### src/rtl/beam_trigger_collector.sv
// Beam trigger collector: gathers qualified per-beam triggers into windowed event
// records with ready/valid handoff and post-event dead time, plus per-beam gated scalers.
module beam_trigger_collector #(
    parameter int NBEAMS  = 2,
    parameter int WINDOW  = 4,
    parameter int HOLDOFF = 8
) (
    input  logic                   clk_i,
    input  logic                   rst_ni,
    input  logic [NBEAMS-1:0]      trig_i,
    input  logic [NBEAMS-1:0]      mask_i,
    output logic                   evt_valid_o,
    input  logic                   evt_ready_i,
    output logic [NBEAMS-1:0]      evt_mask_o,
    output logic [15:0]            evt_time_o,
    output logic                   busy_o,
    input  logic                   scal_gate_i,
    output logic                   scal_valid_o,
    output logic [NBEAMS*16-1:0]   scal_o
);

    localparam logic [1:0] ST_IDLE    = 2'd0;
    localparam logic [1:0] ST_COLLECT = 2'd1;
    localparam logic [1:0] ST_PRESENT = 2'd2;
    localparam logic [1:0] ST_HOLDOFF = 2'd3;

    localparam logic [7:0] WIN_LAST  = 8'(WINDOW - 1);
    localparam logic [7:0] HOLD_LAST = 8'(HOLDOFF);

    logic [NBEAMS-1:0]    qual;
    logic [1:0]           state_q, state_d;
    logic [7:0]           cnt_q, cnt_d;
    logic [NBEAMS-1:0]    acc_q, acc_d;
    logic [15:0]          time_q, time_d;
    logic [15:0]          ts_q, ts_d;
    logic [NBEAMS*16-1:0] scnt_q, scnt_d;
    logic [NBEAMS*16-1:0] snap_q, snap_d;
    logic                 sval_q, sval_d;
    logic [15:0]          inc;

    assign qual = trig_i & ~mask_i;
    assign ts_d = ts_q + 16'd1;

    // cnt_q counts window cycles in COLLECT and dead-time cycles in HOLDOFF
    always_comb begin
        state_d = state_q;
        cnt_d   = cnt_q;
        acc_d   = acc_q;
        time_d  = time_q;
        case (state_q)
            ST_IDLE: begin
                if (|qual) begin
                    acc_d   = qual;
                    time_d  = ts_q;
                    cnt_d   = 8'd1;
                    state_d = (WINDOW == 1) ? ST_PRESENT : ST_COLLECT;
                end
            end
            ST_COLLECT: begin
                acc_d = acc_q | qual;
                if (cnt_q == WIN_LAST) begin
                    state_d = ST_PRESENT;
                end else begin
                    cnt_d = cnt_q + 8'd1;
                end
            end
            ST_PRESENT: begin
                if (evt_ready_i) begin
                    cnt_d   = 8'd1;
                    state_d = (HOLDOFF == 0) ? ST_IDLE : ST_HOLDOFF;
                end
            end
            ST_HOLDOFF: begin
                if (cnt_q == HOLD_LAST) begin
                    state_d = ST_IDLE;
                end else begin
                    cnt_d = cnt_q + 8'd1;
                end
            end
            default: state_d = ST_IDLE;
        endcase
    end

    // The snapshot takes the gate cycle's saturated increment; counters then restart at 0.
    always_comb begin
        scnt_d = scnt_q;
        snap_d = snap_q;
        sval_d = scal_gate_i;
        inc    = '0;
        for (int unsigned b = 0; b < NBEAMS; b++) begin
            inc = scnt_q[16*b +: 16];
            if (qual[b] && (inc != 16'hFFFF)) begin
                inc = inc + 16'd1;
            end
            scnt_d[16*b +: 16] = scal_gate_i ? 16'd0 : inc;
            if (scal_gate_i) begin
                snap_d[16*b +: 16] = inc;
            end
        end
    end

    always_ff @(posedge clk_i or negedge rst_ni) begin
        if (!rst_ni) begin
            state_q <= ST_IDLE;
            cnt_q   <= '0;
            acc_q   <= '0;
            time_q  <= '0;
            ts_q    <= '0;
            scnt_q  <= '0;
            snap_q  <= '0;
            sval_q  <= 1'b0;
        end else begin
            state_q <= state_d;
            cnt_q   <= cnt_d;
            acc_q   <= acc_d;
            time_q  <= time_d;
            ts_q    <= ts_d;
            scnt_q  <= scnt_d;
            snap_q  <= snap_d;
            sval_q  <= sval_d;
        end
    end

    assign evt_valid_o  = (state_q == ST_PRESENT);
    assign busy_o       = (state_q != ST_IDLE);
    assign evt_mask_o   = acc_q;
    assign evt_time_o   = time_q;
    assign scal_valid_o = sval_q;
    assign scal_o       = snap_q;

endmodule

### config.mk
export PLATFORM = asap7
export DESIGN_NAME = beam_trigger_collector
export DESIGN_NICKNAME = d
export VERILOG_FILES = /design/src/rtl/beam_trigger_collector.sv
export SDC_FILE = /design/constraint.sdc
export NUM_CORES = 1
export LEC_CHECK = 0
export BUFFER_PORTS_ARGS = -buffer_cell BUFx2_ASAP7_75t_R
export CORE_ASPECT_RATIO = 0.75
export CORE_MARGIN = 1.2
export CORE_UTILIZATION = 50
export CORNER = TC
export DETAILED_ROUTE_END_ITERATION = 8
export PLACE_DENSITY_LB_ADDON = 0.12
export SETUP_SLACK_MARGIN = 2.0
export SLEW_MARGIN = 20
export SYNTH_ARGS = -nofsm -noshare
export SYNTH_HDL_FRONTEND = slang
export SYNTH_SLANG_ARGS = --single-unit
### constraint.sdc
# times in ps, capacitances in fF
create_clock -name clk_i -period 440 [get_ports clk_i]
set_input_delay 44 -clock clk_i [delete_from_list [all_inputs] [get_ports clk_i]]
set_output_delay 44 -clock clk_i [all_outputs]
set_load 5 [all_outputs]
==> summary.md, run 1 <==
| Metric | Value |
|---|---|
| Detail Placement HPWL | 892.5 um |
| Fmax | 2879 MHz |
| Largest net degree at the start of global routing | 61 |
| Gr usage total | 0.07348 |
| Internal Power | 0.4189 mW |
| Tcrit/Tclk final | 0.7895 |
| Total Wirelength | 1.263 mm |
| M4 wire length | 96 um |
| Bufs and invs on worst path | 0 |
| Async set-or-reset flop fraction in the synthesized netlist | 1.000 |
| Syn Area/Cell | 0.1551 sq um |
| Worst Hold Path Cells | 2 |
| Share of cells above drive strength 1 | 0.2613 |
| Final Instance Area | 88.84 sq um |
| Worst setup margin | 92.63 ps |
| # resized after CTS | 0 |
| First-pass GRT wire length | 2.098 mm |
| CP endpoint kind | register |
| Area share of fa/ha/maj cells after synthesis | 0 |
| Die area | 218.6 sq um |
| Unrepaired setup endpoints after global routing | false |
| Htree depth | 3 |
| Clk sink count | 109 |
| Post-place instance area | 86.98 sq um |
| Synth Warn # | 1 |
| Diodes inserted | 0 |
| Flop and latch count out of synthesis | 109 |
| CP delay by family, top | simple AND/OR/NAND/NOR gates |
| Routed WL per cell | 1.698 um |
| WP depth | 5 |
| TNS Setup | 0 ps |
| Place WS | 98.08 ps |
| Crit path from | ts_q[0] |
| Hold Buf Count CTS | 1 |
| CTS buffer count | 9 |
| DR vias | 4894 |
| Most common flop cell mapped by yosys | DFFASRHQNx1 |
| Clock transition at path regs | 29 ps |
| DR top layer | M5 |
| Part of the power in combinational logic | 0.361 |
| Final setup fails | 0 |
| Clock Tree Root | BUFx4 |
| Setup bufs post-CTS | 0 |
| LEAKAGE | 56.87 nW |
| GRT overflow | 0 |
| CP cell instances | OR4x1, OR4x1, OR4x1, OR3x1, XOR2x2 |
| Worst stage delay on the critical path | 86 ps |
| Skew-Pair Late Insertion Delay | 67 ps |
| Synth-to-Final Area Change | 16.21% |
| DRT Pass-1 Iters | 4 |
| Vias per cell | 6.578 |
| M2 wire length | 507 um |
| M3 WL post-DR | 620 um |
| Initial Util | 0.5112 |
| Reg2Reg Depth | 5 |
| Sw Ratio | 0.3970 |
| Number of global-route vias before repair | 4558 |
| Die height | 13.11 um |
| Clock share of power | 0.224 |
| Critical Path Source Type | register |
| Pwr dens | 7821 nW/um^2 |
| Worst R2R Setup Slack | 93 ps |
| Final min period | 347.4 ps |
| WP data arrival | 398 ps |
| Port Buffer Count | 60 |
| Fin util | 0.5940 |
| CTS max path bufs | 2 |
| Simple logic cell fraction of the synthesized area | 0.2048 |
| Core area | 149.5 sq um |
| R2r startpoint | ts_q[0] |
| Fin. Hold Viols | 0 |
| Sequential area share after synthesis | 0.5405 |
| Worst-Margin Slew | 213.4 ps |
| Die span in x | 16.68 um |
| Layout Nets | 669 |
| Hold Path Class | input pin to register |
| Reg power frac | 0.415 |
| Syn Inst Count | 493 |
| Largest family of logic cells by synthesized area | simple AND/OR/NAND/NOR gates |
| Critical path class | register to register |
| Slew headroom | 0.3331 |
| 1st-iter DRT viols | 141 |
| Switching pwr | 0.2758 mW |
| Post-route ant nets | 0 |
| Row count | 39 |
| Synth cell types | 28 |
| Slowest CP cell | DFFASRHQNx1 |
| Peak supply drop | 2.932 mV |
| CP Max Fanout | 6 |
| Pins over their slew limit | 0 |
| Critical path's most frequent cell | OR4x1 |
| I/O pin count | 61 |
| Status | complete, no violations |
| Hold wc startpoint | trig_i[0] |
| Drt drc | 0 |
| Maxcap violations | 0 |
| Xor/xnor cell area share of the yosys netlist | 0.06313 |
| Post-synthesis compound-gate area fraction | 0.1305 |
| Routability cong. | 0.5280 |
| Final Skew | 4.933 ps |
| Mapped cell area | 76.44 sq um |
| TritonCTS clock tree | done |
| Required @ worst endpoint | 491 ps |
[path summary, 6_finish.rpt]
| path | endpoint |
|---|---|
| max in group asynchronous | ts_q[11] |
| min in group asynchronous | cnt_q[3] |
| worst max-delay path | ts_q[15] |
| worst min register to register | scal_o[6] |
| worst min-delay path | evt_mask_o[0] |
| worst max register to register | ts_q[15] |
[power by group through the flow]
stage / sequential [mW] / clock, mW / combinational (mW)
floorplan: 0.284 / 0 / 0.205
global placement: 0.295 / 0 / 0.249
detailed placement: 0.295 / 0 / 0.251
CTS: 0.288 / 0.159 / 0.252
global route: 0.291 / 0.168 / 0.263
finish: 0.288 / 0.156 / 0.251
[layout by cell type (no fill, tap or decap), types with 3 or more instances in the layout]
cell type,netlist,final
AND2x2,33,33
OA211x2,4,4
OA21x2,18,18
XNOR2x2,16,16
OR2x2,9,9
AND5x1,3,3
NAND2x1,24,24
AO221x1,6,6
OAI21x1,12,12
NOR2x1,34,34
OR4x1,21,21
OR3x1,17,17
BUFx3,0,3
AO21x1,13,13
AOI21x1,25,25
DFFASRHQNx1,109,109
OR5x1,6,6
XOR2x2,13,13
INVx1,79,79
TIEHIx1,1,109
AO32x1,3,3
OAI22x1,3,3
AND3x1,16,16
BUFx4,0,9
AND4x1,5,5
BUFx2,16,64
[cells in the mapped netlist (9+ instances only)]
master         n  area [sq um]
DFFASRHQNx1  109         41.32
AND3x1        16         1.400
BUFx2         16         1.166
AND2x2        33         2.887
OR4x1         21         2.143
OR2x2          9        0.7873
AOI21x1       25         2.916
AO21x1        13         1.137
OR3x1         17         1.487
NOR2x1        34         2.974
XOR2x2        13         2.085
XNOR2x2       16         2.566
INVx1         79         3.455
OAI21x1       12         1.400
NAND2x1       24         2.100
OA21x2        18         1.837
[per-layer routing]
layer,vias to the layer above,track usage
M5,0,0.01933
M7,-,0
M3,231,0.1469
M4,47,0.02853
M2,2774,0.1664
M6,0,0
M1,1842,-
[logic make-up after synthesis]
family                 count (synthesis)
flip-flops                           109
AND/OR/NAND/NOR                      170
other                                  1
AO/OA/AOI/OAI                         88
XOR/XNOR                              30
buffers and inverters                 95
[flip-flops by register name (all words and copies together) (netlist names)]
| signal | cells |
|---|---|
| ts_q | 16 |
| evt_mask_o | 2 |
| evt_time_o | 16 |
| scal_o | 32 |
| state_q | 2 |
| cnt_q | 8 |
| scnt_q | 32 |
| scal_valid_o | 1 |
[worst reg2reg max path, stage delays in order (launching register included)]
cell and delay, ps:
DFFASRHQNx1 86, OR4x1 64, OR4x1 57, OR4x1 52, OR3x1 38, XOR2x2 36
[through the flow]
| step | hold slack [ps] | std cells | power (mW) |
|---|---|---|---|
| after detailed placement | 56.94 | 726 | 0.5466 |
| final | 6.387 | 744 | 0.6948 |
| after CTS | 2.267 | 743 | 0.6997 |
| after global routing | 0.3833 | 744 | 0.7214 |
| after global placement | 56.82 | 726 | 0.5435 |
| after floorplan | 22.84 | 601 | 0.4892 |
[final cells by class]
| class | count | area (sq um) |
|---|---|---|
| clock inverter | 2 | 0.1895 |
| clock buffer | 14 | 1.516 |
| timing repair buffer | 65 | 4.855 |
| fill | 797 | 60.71 |
| multi-input combinational | 288 | 30.46 |
| tie | 109 | 4.768 |
| tap | 78 | 2.274 |
| inverter | 79 | 3.455 |
| sequential | 109 | 41.32 |
Power figures use the tool's default switching activity.
==> run 2: changes to the inputs <==
--- a/config.mk
+++ b/config.mk
@@ -5,6 +5,7 @@
 export SDC_FILE = /design/constraint.sdc
 export NUM_CORES = 1
 export LEC_CHECK = 0
+export ABC_AREA = 1
 export BUFFER_PORTS_ARGS = -buffer_cell BUFx2_ASAP7_75t_R
 export CORE_ASPECT_RATIO = 0.75
 export CORE_MARGIN = 1.2
==> constraint.sdc (replaced) <==
# times in ps, capacitances in fF
create_clock -name clk_i -period 333 [get_ports clk_i]
set_input_delay 33.3 -clock clk_i [delete_from_list [all_inputs] [get_ports clk_i]]
set_output_delay 33.3 -clock clk_i [all_outputs]
set_load 5 [all_outputs]
==> summary.md, run 2 <==
| Metric | Value |
|---|---|
| Commonest non-fill, non-tap cells in the layout | NOR2x1 (138), DFFASRHQNx1 (109), TIEHIx1 (109) |
| 1st-iter DRT viols | 68 (-52%) |
| TNS Setup | 0 ps (unchanged) |
| Critical path class | register to register |
| Vias per cell | 6.139 (-6.7%) |
| Clock Tree Root | BUFx4 |
| Worst setup margin | 28.26 ps (-64.37 ps) |
| Reg2Reg Depth | 8 (+3) |
| Pins over their slew limit | 0 (unchanged) |
| Worst R2R Setup Slack | 28 ps (-64 ps) |
| Sequential area share after synthesis | 0.4503 (-0.09026) |
| Synth Warn # | 1 (unchanged) |
| Maxcap violations | 0 (unchanged) |
| Tcrit/Tclk final | 0.9151 (+0.1256) |
| Synth area leaders | DFFASRHQNx1 (45%), NOR2x1 (13%), NAND2x1 (6.8%) |
| CP delay by family, top | simple AND/OR/NAND/NOR gates |
| RR Endpoint | scnt_q[24] |
| Flop and latch count out of synthesis | 109 (unchanged) |
| Largest net degree at the start of global routing | 37 (-39%) |
| Mapped cell area | 91.77 sq um (+20%) |
| Worst stage delay on the critical path | 83 ps (-3 ps) |
| FILL cells | 945 (+19%) |
| CP endpoint kind | register |
| Placed Cells | 914 (+26%) |
| Peak supply drop | 4.553 mV (+55%) |
| Fin. Hold Viols | 0 (unchanged) |
| CP Max Fanout | 13 (+7) |
| Row count | 42 (+7.7%) |
| Yosys top cell by area | DFFASRHQNx1 |
| Most common cell after layout, fill and taps aside | NOR2x1 |
| Number of global-route vias before repair | 5523 (+21%) |
| # resized after CTS | 0 (unchanged) |
| Post-synth top area share | 0.4503 (-0.09026) |
| Die height | 14.13 um (+7.8%) |
| Setup crit end | scnt_q[24] |
| CP cell instances | NOR2x2, NAND2x2, NOR2x2, AOI21x1, BUFx3, NOR2x1, AOI21x1, NOR2x1 |
| WP data arrival | 371 ps (-27 ps) |
| Worst-Margin Slew | 156.7 ps (-56.74 ps) |
| R2r startpoint | scnt_q[16] |
| Cell with the most instances after synthesis | NOR2x1 |
| Htree depth | 3 (unchanged) |
| Final min period | 304.7 ps (-42.63 ps) |
| Share of cells above drive strength 1 | 0.2115 (-0.04975) |
| Post-Layout Cell Count | 935 (+26%) |
| LEAKAGE | 71.74 nW (+26%) |
| Critical Path Source Type | register |
| Diodes inserted | 0 (unchanged) |
| Hold Worst Slack | 0.9687 ps (-5.419 ps) |
| Drt drc | 0 (unchanged) |
| Syn Area/Cell | 0.1380 sq um (-11%) |
| Port Buffer Count | 60 (unchanged) |
| GRT overflow | 0 (unchanged) |
| Layout Nets | 854 (+28%) |
| Post-synth top cells | NOR2x1 (138), DFFASRHQNx1 (109), INVx1 (104), NAND2x1 (71), AOI21x1 (44) |
| Status | complete, no violations |
| Clk sink count | 109 (unchanged) |
| WP depth | 8 (+3) |
| Detail Placement HPWL | 1.149 mm (+29%) |
| Initial Util | 0.5203 (+0.009175) |
| Hold Path Class | input pin to async pin |
| Total Wirelength | 1.522 mm (+21%) |
| CTS max path bufs | 2 (unchanged) |
| Most common flop cell mapped by yosys | DFFASRHQNx1 |
| Final Skew | 6.037 ps (+1.104 ps) |
| CTS buffer count | 9 (unchanged) |
| Core area | 176.4 sq um (+18%) |
| Setup bufs post-CTS | 0 (unchanged) |
| Hold Buf Count CTS | 5 (+4) |
| Post-route ant nets | 0 (unchanged) |
| Gr usage total | 0.07645 (+0.002965) |
| Routed WL per cell | 1.628 um (-4.1%) |
| Clock transition at path regs | 35 ps (+7 ps) |
| I/O pin count | 61 (unchanged) |
| Crit path from | scnt_q[16] |
| TritonCTS clock tree | done |
| Bufs and invs on worst path | 1 (+1) |
| Required @ worst endpoint | 399 ps (-91 ps) |
| DR vias | 5740 (+17%) |
| DRT Pass-1 Iters | 3 (-1) |
| Design Power | 0.9124 mW (+31%) |
| Synth-to-Final Area Change | 14.70% |
| Pwr dens | 8668 nW/um^2 (+11%) |
| Routability cong. | 0.5365 (+1.6%) |
| First-pass GRT wire length | 2.550 mm (+22%) |
| Fmax | 3282 MHz (+14%) |
| Skew-Pair Late Insertion Delay | 71 ps (+4 ps) |
| Synth cell types | 34 (+21%) |
| Slew headroom | 0.5104 (+0.1773) |
| Final setup fails | 0 (unchanged) |
| Die area | 255.0 sq um (+17%) |
| Slowest CP cell | DFFASRHQNx1 |
| Syn Inst Count | 665 (+35%) |
| Place WS | 32.89 ps (-65.20 ps) |
| Unrepaired setup endpoints after global routing | false |
| Async set-or-reset flop fraction in the synthesized netlist | 1.000 (unchanged) |
| Die span in x | 18.04 um (+8.2%) |
==> run 2: cell count changes after synthesis, moves of 19 or more <==
cell     previous run  this run
NOR2x1             34       138
NAND2x1            24        71
INVx1              79       104
OR4x1              21         1
AOI21x1            25        44
OAI21x1            12        31
==> run 2: how the worst min path moves through the flow <==
stage           start             end  slack, ps  depth (start not counted)
2_1_floorplan  rst_ni        cnt_q[0]         12                          0
3_3_place_gp   rst_ni        ts_q[10]         56                          1
3_5_place_dp   rst_ni  evt_time_o[11]         55                          1
4_1_cts        rst_ni       scal_o[3]          2                          3
5_1_grt        rst_ni       scal_o[3]        0.4                          3
6_report       rst_ni       scnt_q[9]          1                          3
==> run 2: layout make-up <==
| class | instances | area [sq um] | area share |
|---|---|---|---|
| multi-input cells | 422 | 43.24 | 0.4109 |
| flip-flops and latches | 109 | 41.32 | 0.3926 |
| repair buffers | 87 | 6.809 | 0.06469 |
| inverters | 108 | 4.782 | 0.04544 |
| tie cells | 109 | 4.768 | 0.04530 |
| well taps | 84 | 2.449 | 0.02327 |
| clock buffers | 10 | 0.9914 | 0.009420 |
| clock inverters | 6 | 0.8894 | 0.008450 |
==> run 2: worst min-delay path, stage by stage <==
cell	delay (ps)
BUFx2	13
BUFx3	22
BUFx6f	36
==> run 2: metal layers <==
metal	track usage	up-vias	wire length, um
M1	-	2273	-
M2	0.1832	3173	644
M3	0.1468	252	713
M4	0.02741	42	131
M5	0.01814	0	33
M6	0	0	0
M7	0	-	0
==> run 2: through the flow <==
| stage | utilization | cell area, sq um |
|---|---|---|
| floorplan | - | 96.49 |
| global placement | 0.5841 | 103.0 |
| detailed placement | 0.5841 | 103.0 |
| CTS | 0.5968 | 105.3 |
| global route | 0.5968 | 105.3 |
| finish | 0.5968 | 105.3 |
==> run 2: report_power, final <==
part	total, mW	switching [mW]	internal [mW]
Sequential	0.365	0.0392	0.326
Clock	0.208	0.143	0.0650
Combinational	0.339	0.217	0.122
Total	0.912	0.399	0.513
==> run 2: kinds of logic (layout without fill, tap and decap cells) <==
family	after synthesis	in the layout	synth area share
and+or+nand+nor	281	281	0.2874
AOI/OAI and AO/OA	114	114	0.1363
buffers and inverters	133	211	0.07801
xor gates and xnor gates	27	27	0.04751
DFF	109	109	0.4503
other	1	109	0.0004766
==> run 3: changes to the inputs <==
--- a/config.mk
+++ b/config.mk
@@ -5,7 +5,6 @@
 export SDC_FILE = /design/constraint.sdc
 export NUM_CORES = 1
 export LEC_CHECK = 0
-export ABC_AREA = 1
 export BUFFER_PORTS_ARGS = -buffer_cell BUFx2_ASAP7_75t_R
 export CORE_ASPECT_RATIO = 0.75
 export CORE_MARGIN = 1.2
==> summary.md, run 3 (synthesis results as in run 1) <==
| Metric | Value |
|---|---|
| Pwr dens | 10270 nW/um^2 (+18%) |
| Detail Placement HPWL | 940.7 um (-18%) |
| Largest net degree at the start of global routing | 63 (+70%) |
| Clk sink count | 109 (unchanged) |
| Synth-to-Final Area Change | 18.79% |
| Die area | 218.6 sq um (-14%) |
| FILL cells | 807 (-15%) |
| Routability cong. | 0.5508 (+2.7%) |
| Core area | 149.5 sq um (-15%) |
| CTS max path bufs | 2 (unchanged) |
| First-pass GRT wire length | 2.182 mm (-14%) |
| Register area | 41.32 sq um (unchanged) |
| Die span in x | 16.68 um (-7.6%) |
| Layout Nets | 688 (-19%) |
| M4 wire length | 104 um (-21%) |
| Pins over their slew limit | 0 (unchanged) |
| GRT overflow | 0 (unchanged) |
| Critical Path Source Type | register |
| Routed WL per cell | 1.697 um (+4.3%) |
| Share of cells above drive strength 1 | 0.2818 (+0.07024) |
| Port Buffer Count | 60 (unchanged) |
| Total Wirelength | 1.295 mm (-15%) |
| Number of global-route vias before repair | 4695 (-15%) |
| Maxcap violations | 0 (unchanged) |
| Htree depth | 3 (unchanged) |
| Slew headroom | 0.5020 (-0.008437) |
| Die height | 13.11 um (-7.2%) |
| Vias per cell | 6.467 (+5.3%) |
| Critical path class | register to register |
| CP endpoint kind | register |
| CP Max Fanout | 4 (-9) |
| Clock Tree Root | BUFx4 |
| Post-route ant nets | 0 (unchanged) |
| DR vias | 4934 (-14%) |
| LEAKAGE | 60.94 nW (-15%) |
| I/O pin count | 61 (unchanged) |
| Skew-Pair Late Insertion Delay | 66 ps (-5 ps) |
| Row count | 39 (-7.1%) |
| Gr usage total | 0.07640 (about the same) |
| # resized after CTS | 0 (unchanged) |
| Final min period | 317.6 ps (+12.85 ps) |
| DRT Pass-1 Iters | 3 (unchanged) |
| Hold Path Class | input pin to register |
| Fin. Hold Viols | 0 (unchanged) |
| M3 WL post-DR | 651 um (-8.7%) |
| 1st-iter DRT viols | 111 (+63%) |
| Tcrit/Tclk final | 0.9537 (+0.03859) |
| Fmax | 3149 MHz (-4.0%) |
| Worst setup margin | 15.41 ps (-12.85 ps) |
| Initial Util | 0.5112 (-0.009175) |
| Final Skew | 4.346 ps (-1.691 ps) |
| CTS buffer count | 9 (unchanged) |
| Diodes inserted | 0 (unchanged) |
| Commonest non-fill, non-tap cells in the layout | DFFASRHQNx1 (109), TIEHIx1 (109), INVx1 (79) |
| Final setup fails | 0 (unchanged) |
| M2 wire length | 498 um (-23%) |
| Worst-Margin Slew | 159.4 ps (+2.700 ps) |
| Required @ worst endpoint | 382 ps (-17 ps) |
| WP data arrival | 366 ps (-5 ps) |
| Area of the multi-input gates | 30.46 sq um (-30%) |
| TritonCTS clock tree | done |
| Unrepaired setup endpoints after global routing | false |
| Clock transition at path regs | 29 ps (-6 ps) |
| Place WS | 22.69 ps (-10.20 ps) |
| Peak supply drop | 3.948 mV (-13%) |
| Status | complete, no violations |
| Drt drc | 0 (unchanged) |
| TNS Setup | 0 ps (unchanged) |
run 3: critical path, cell delays in order (launching register included):
cell	delay, ps
DFFASRHQNx1	73
OR4x1	48
OR4x1	53
OR4x1	52
OR3x1	37
XOR2x2	36
run 3: what timing repair did:
| item | 4_1_cts | 5_1_grt |
|---|---|---|
| hold endpoints to repair | 49 | 7 |
| hold buffers | 3 | 1 |
| setup buffers | 0 | 0 |
run 3: worst paths after layout:
kind | slack [ps] | endpoint | cells past startpoint | start
setup reg to reg | 15 | ts_q[15] | 5 | ts_q[7]
setup / recovery | 15 | ts_q[15] | 5 | ts_q[7]
hold / removal | 5 | scal_valid_o | 2 | scal_gate_i
hold reg to reg | 56 | scal_o[26] | 1 | scal_o[26]
max in group asynchronous | 207 | scal_o[30] | 4 | rst_ni
min in group asynchronous | 11 | cnt_q[6] | 3 | rst_ni
run 3: where the power goes:
| part | switching, mW | internal (mW) |
|---|---|---|
| clock network | 0.122 | 0.0926 |
| logic | 0.209 | 0.130 |
| registers | 0.0342 | 0.344 |
| total | 0.365 | 0.567 |
run 3: final cells by class:
| class | count | area share |
|---|---|---|
| clock inverters | 2 | 0.001766 |
| tie cells | 109 | 0.05250 |
| inverters | 79 | 0.03805 |
| flip-flops and latches | 109 | 0.4550 |
| well taps | 78 | 0.02505 |
| clock buffers | 14 | 0.01814 |
| multi-input cells | 288 | 0.3354 |
| repair buffers | 84 | 0.07402 |
run 3: layer usage:
metal | share of wire | track usage | vias up
M3 | 0.50 | 0.1593 | 241
M2 | 0.38 | 0.1680 | 2766
M4 | 0.080 | 0.02747 | 46
M1 | - | - | 1881
M5 | 0.032 | 0.01933 | 0
M7 | 0 | 0 | -
M6 | 0 | 0 | 0
run 3: through the flow:
| step | utilization | area, sq um | cells | hold slack, ps | power, mW |
|---|---|---|---|---|---|
| 6_report | 0.6072 | 90.80 | 763 | 5.263 | 0.9324 |
| 5_1_grt | 0.6072 | 90.80 | 763 | 5.620 | 0.9669 |
| 4_1_cts | 0.6067 | 90.73 | 762 | 0.03782 | 0.9400 |
| 3_5_place_dp | 0.5932 | 88.70 | 743 | 57.76 | 0.7289 |
| 3_3_place_gp | 0.5932 | 88.70 | 743 | 56.82 | 0.7241 |
| 2_1_floorplan | - | 81.17 | 601 | 12.14 | 0.6464 |
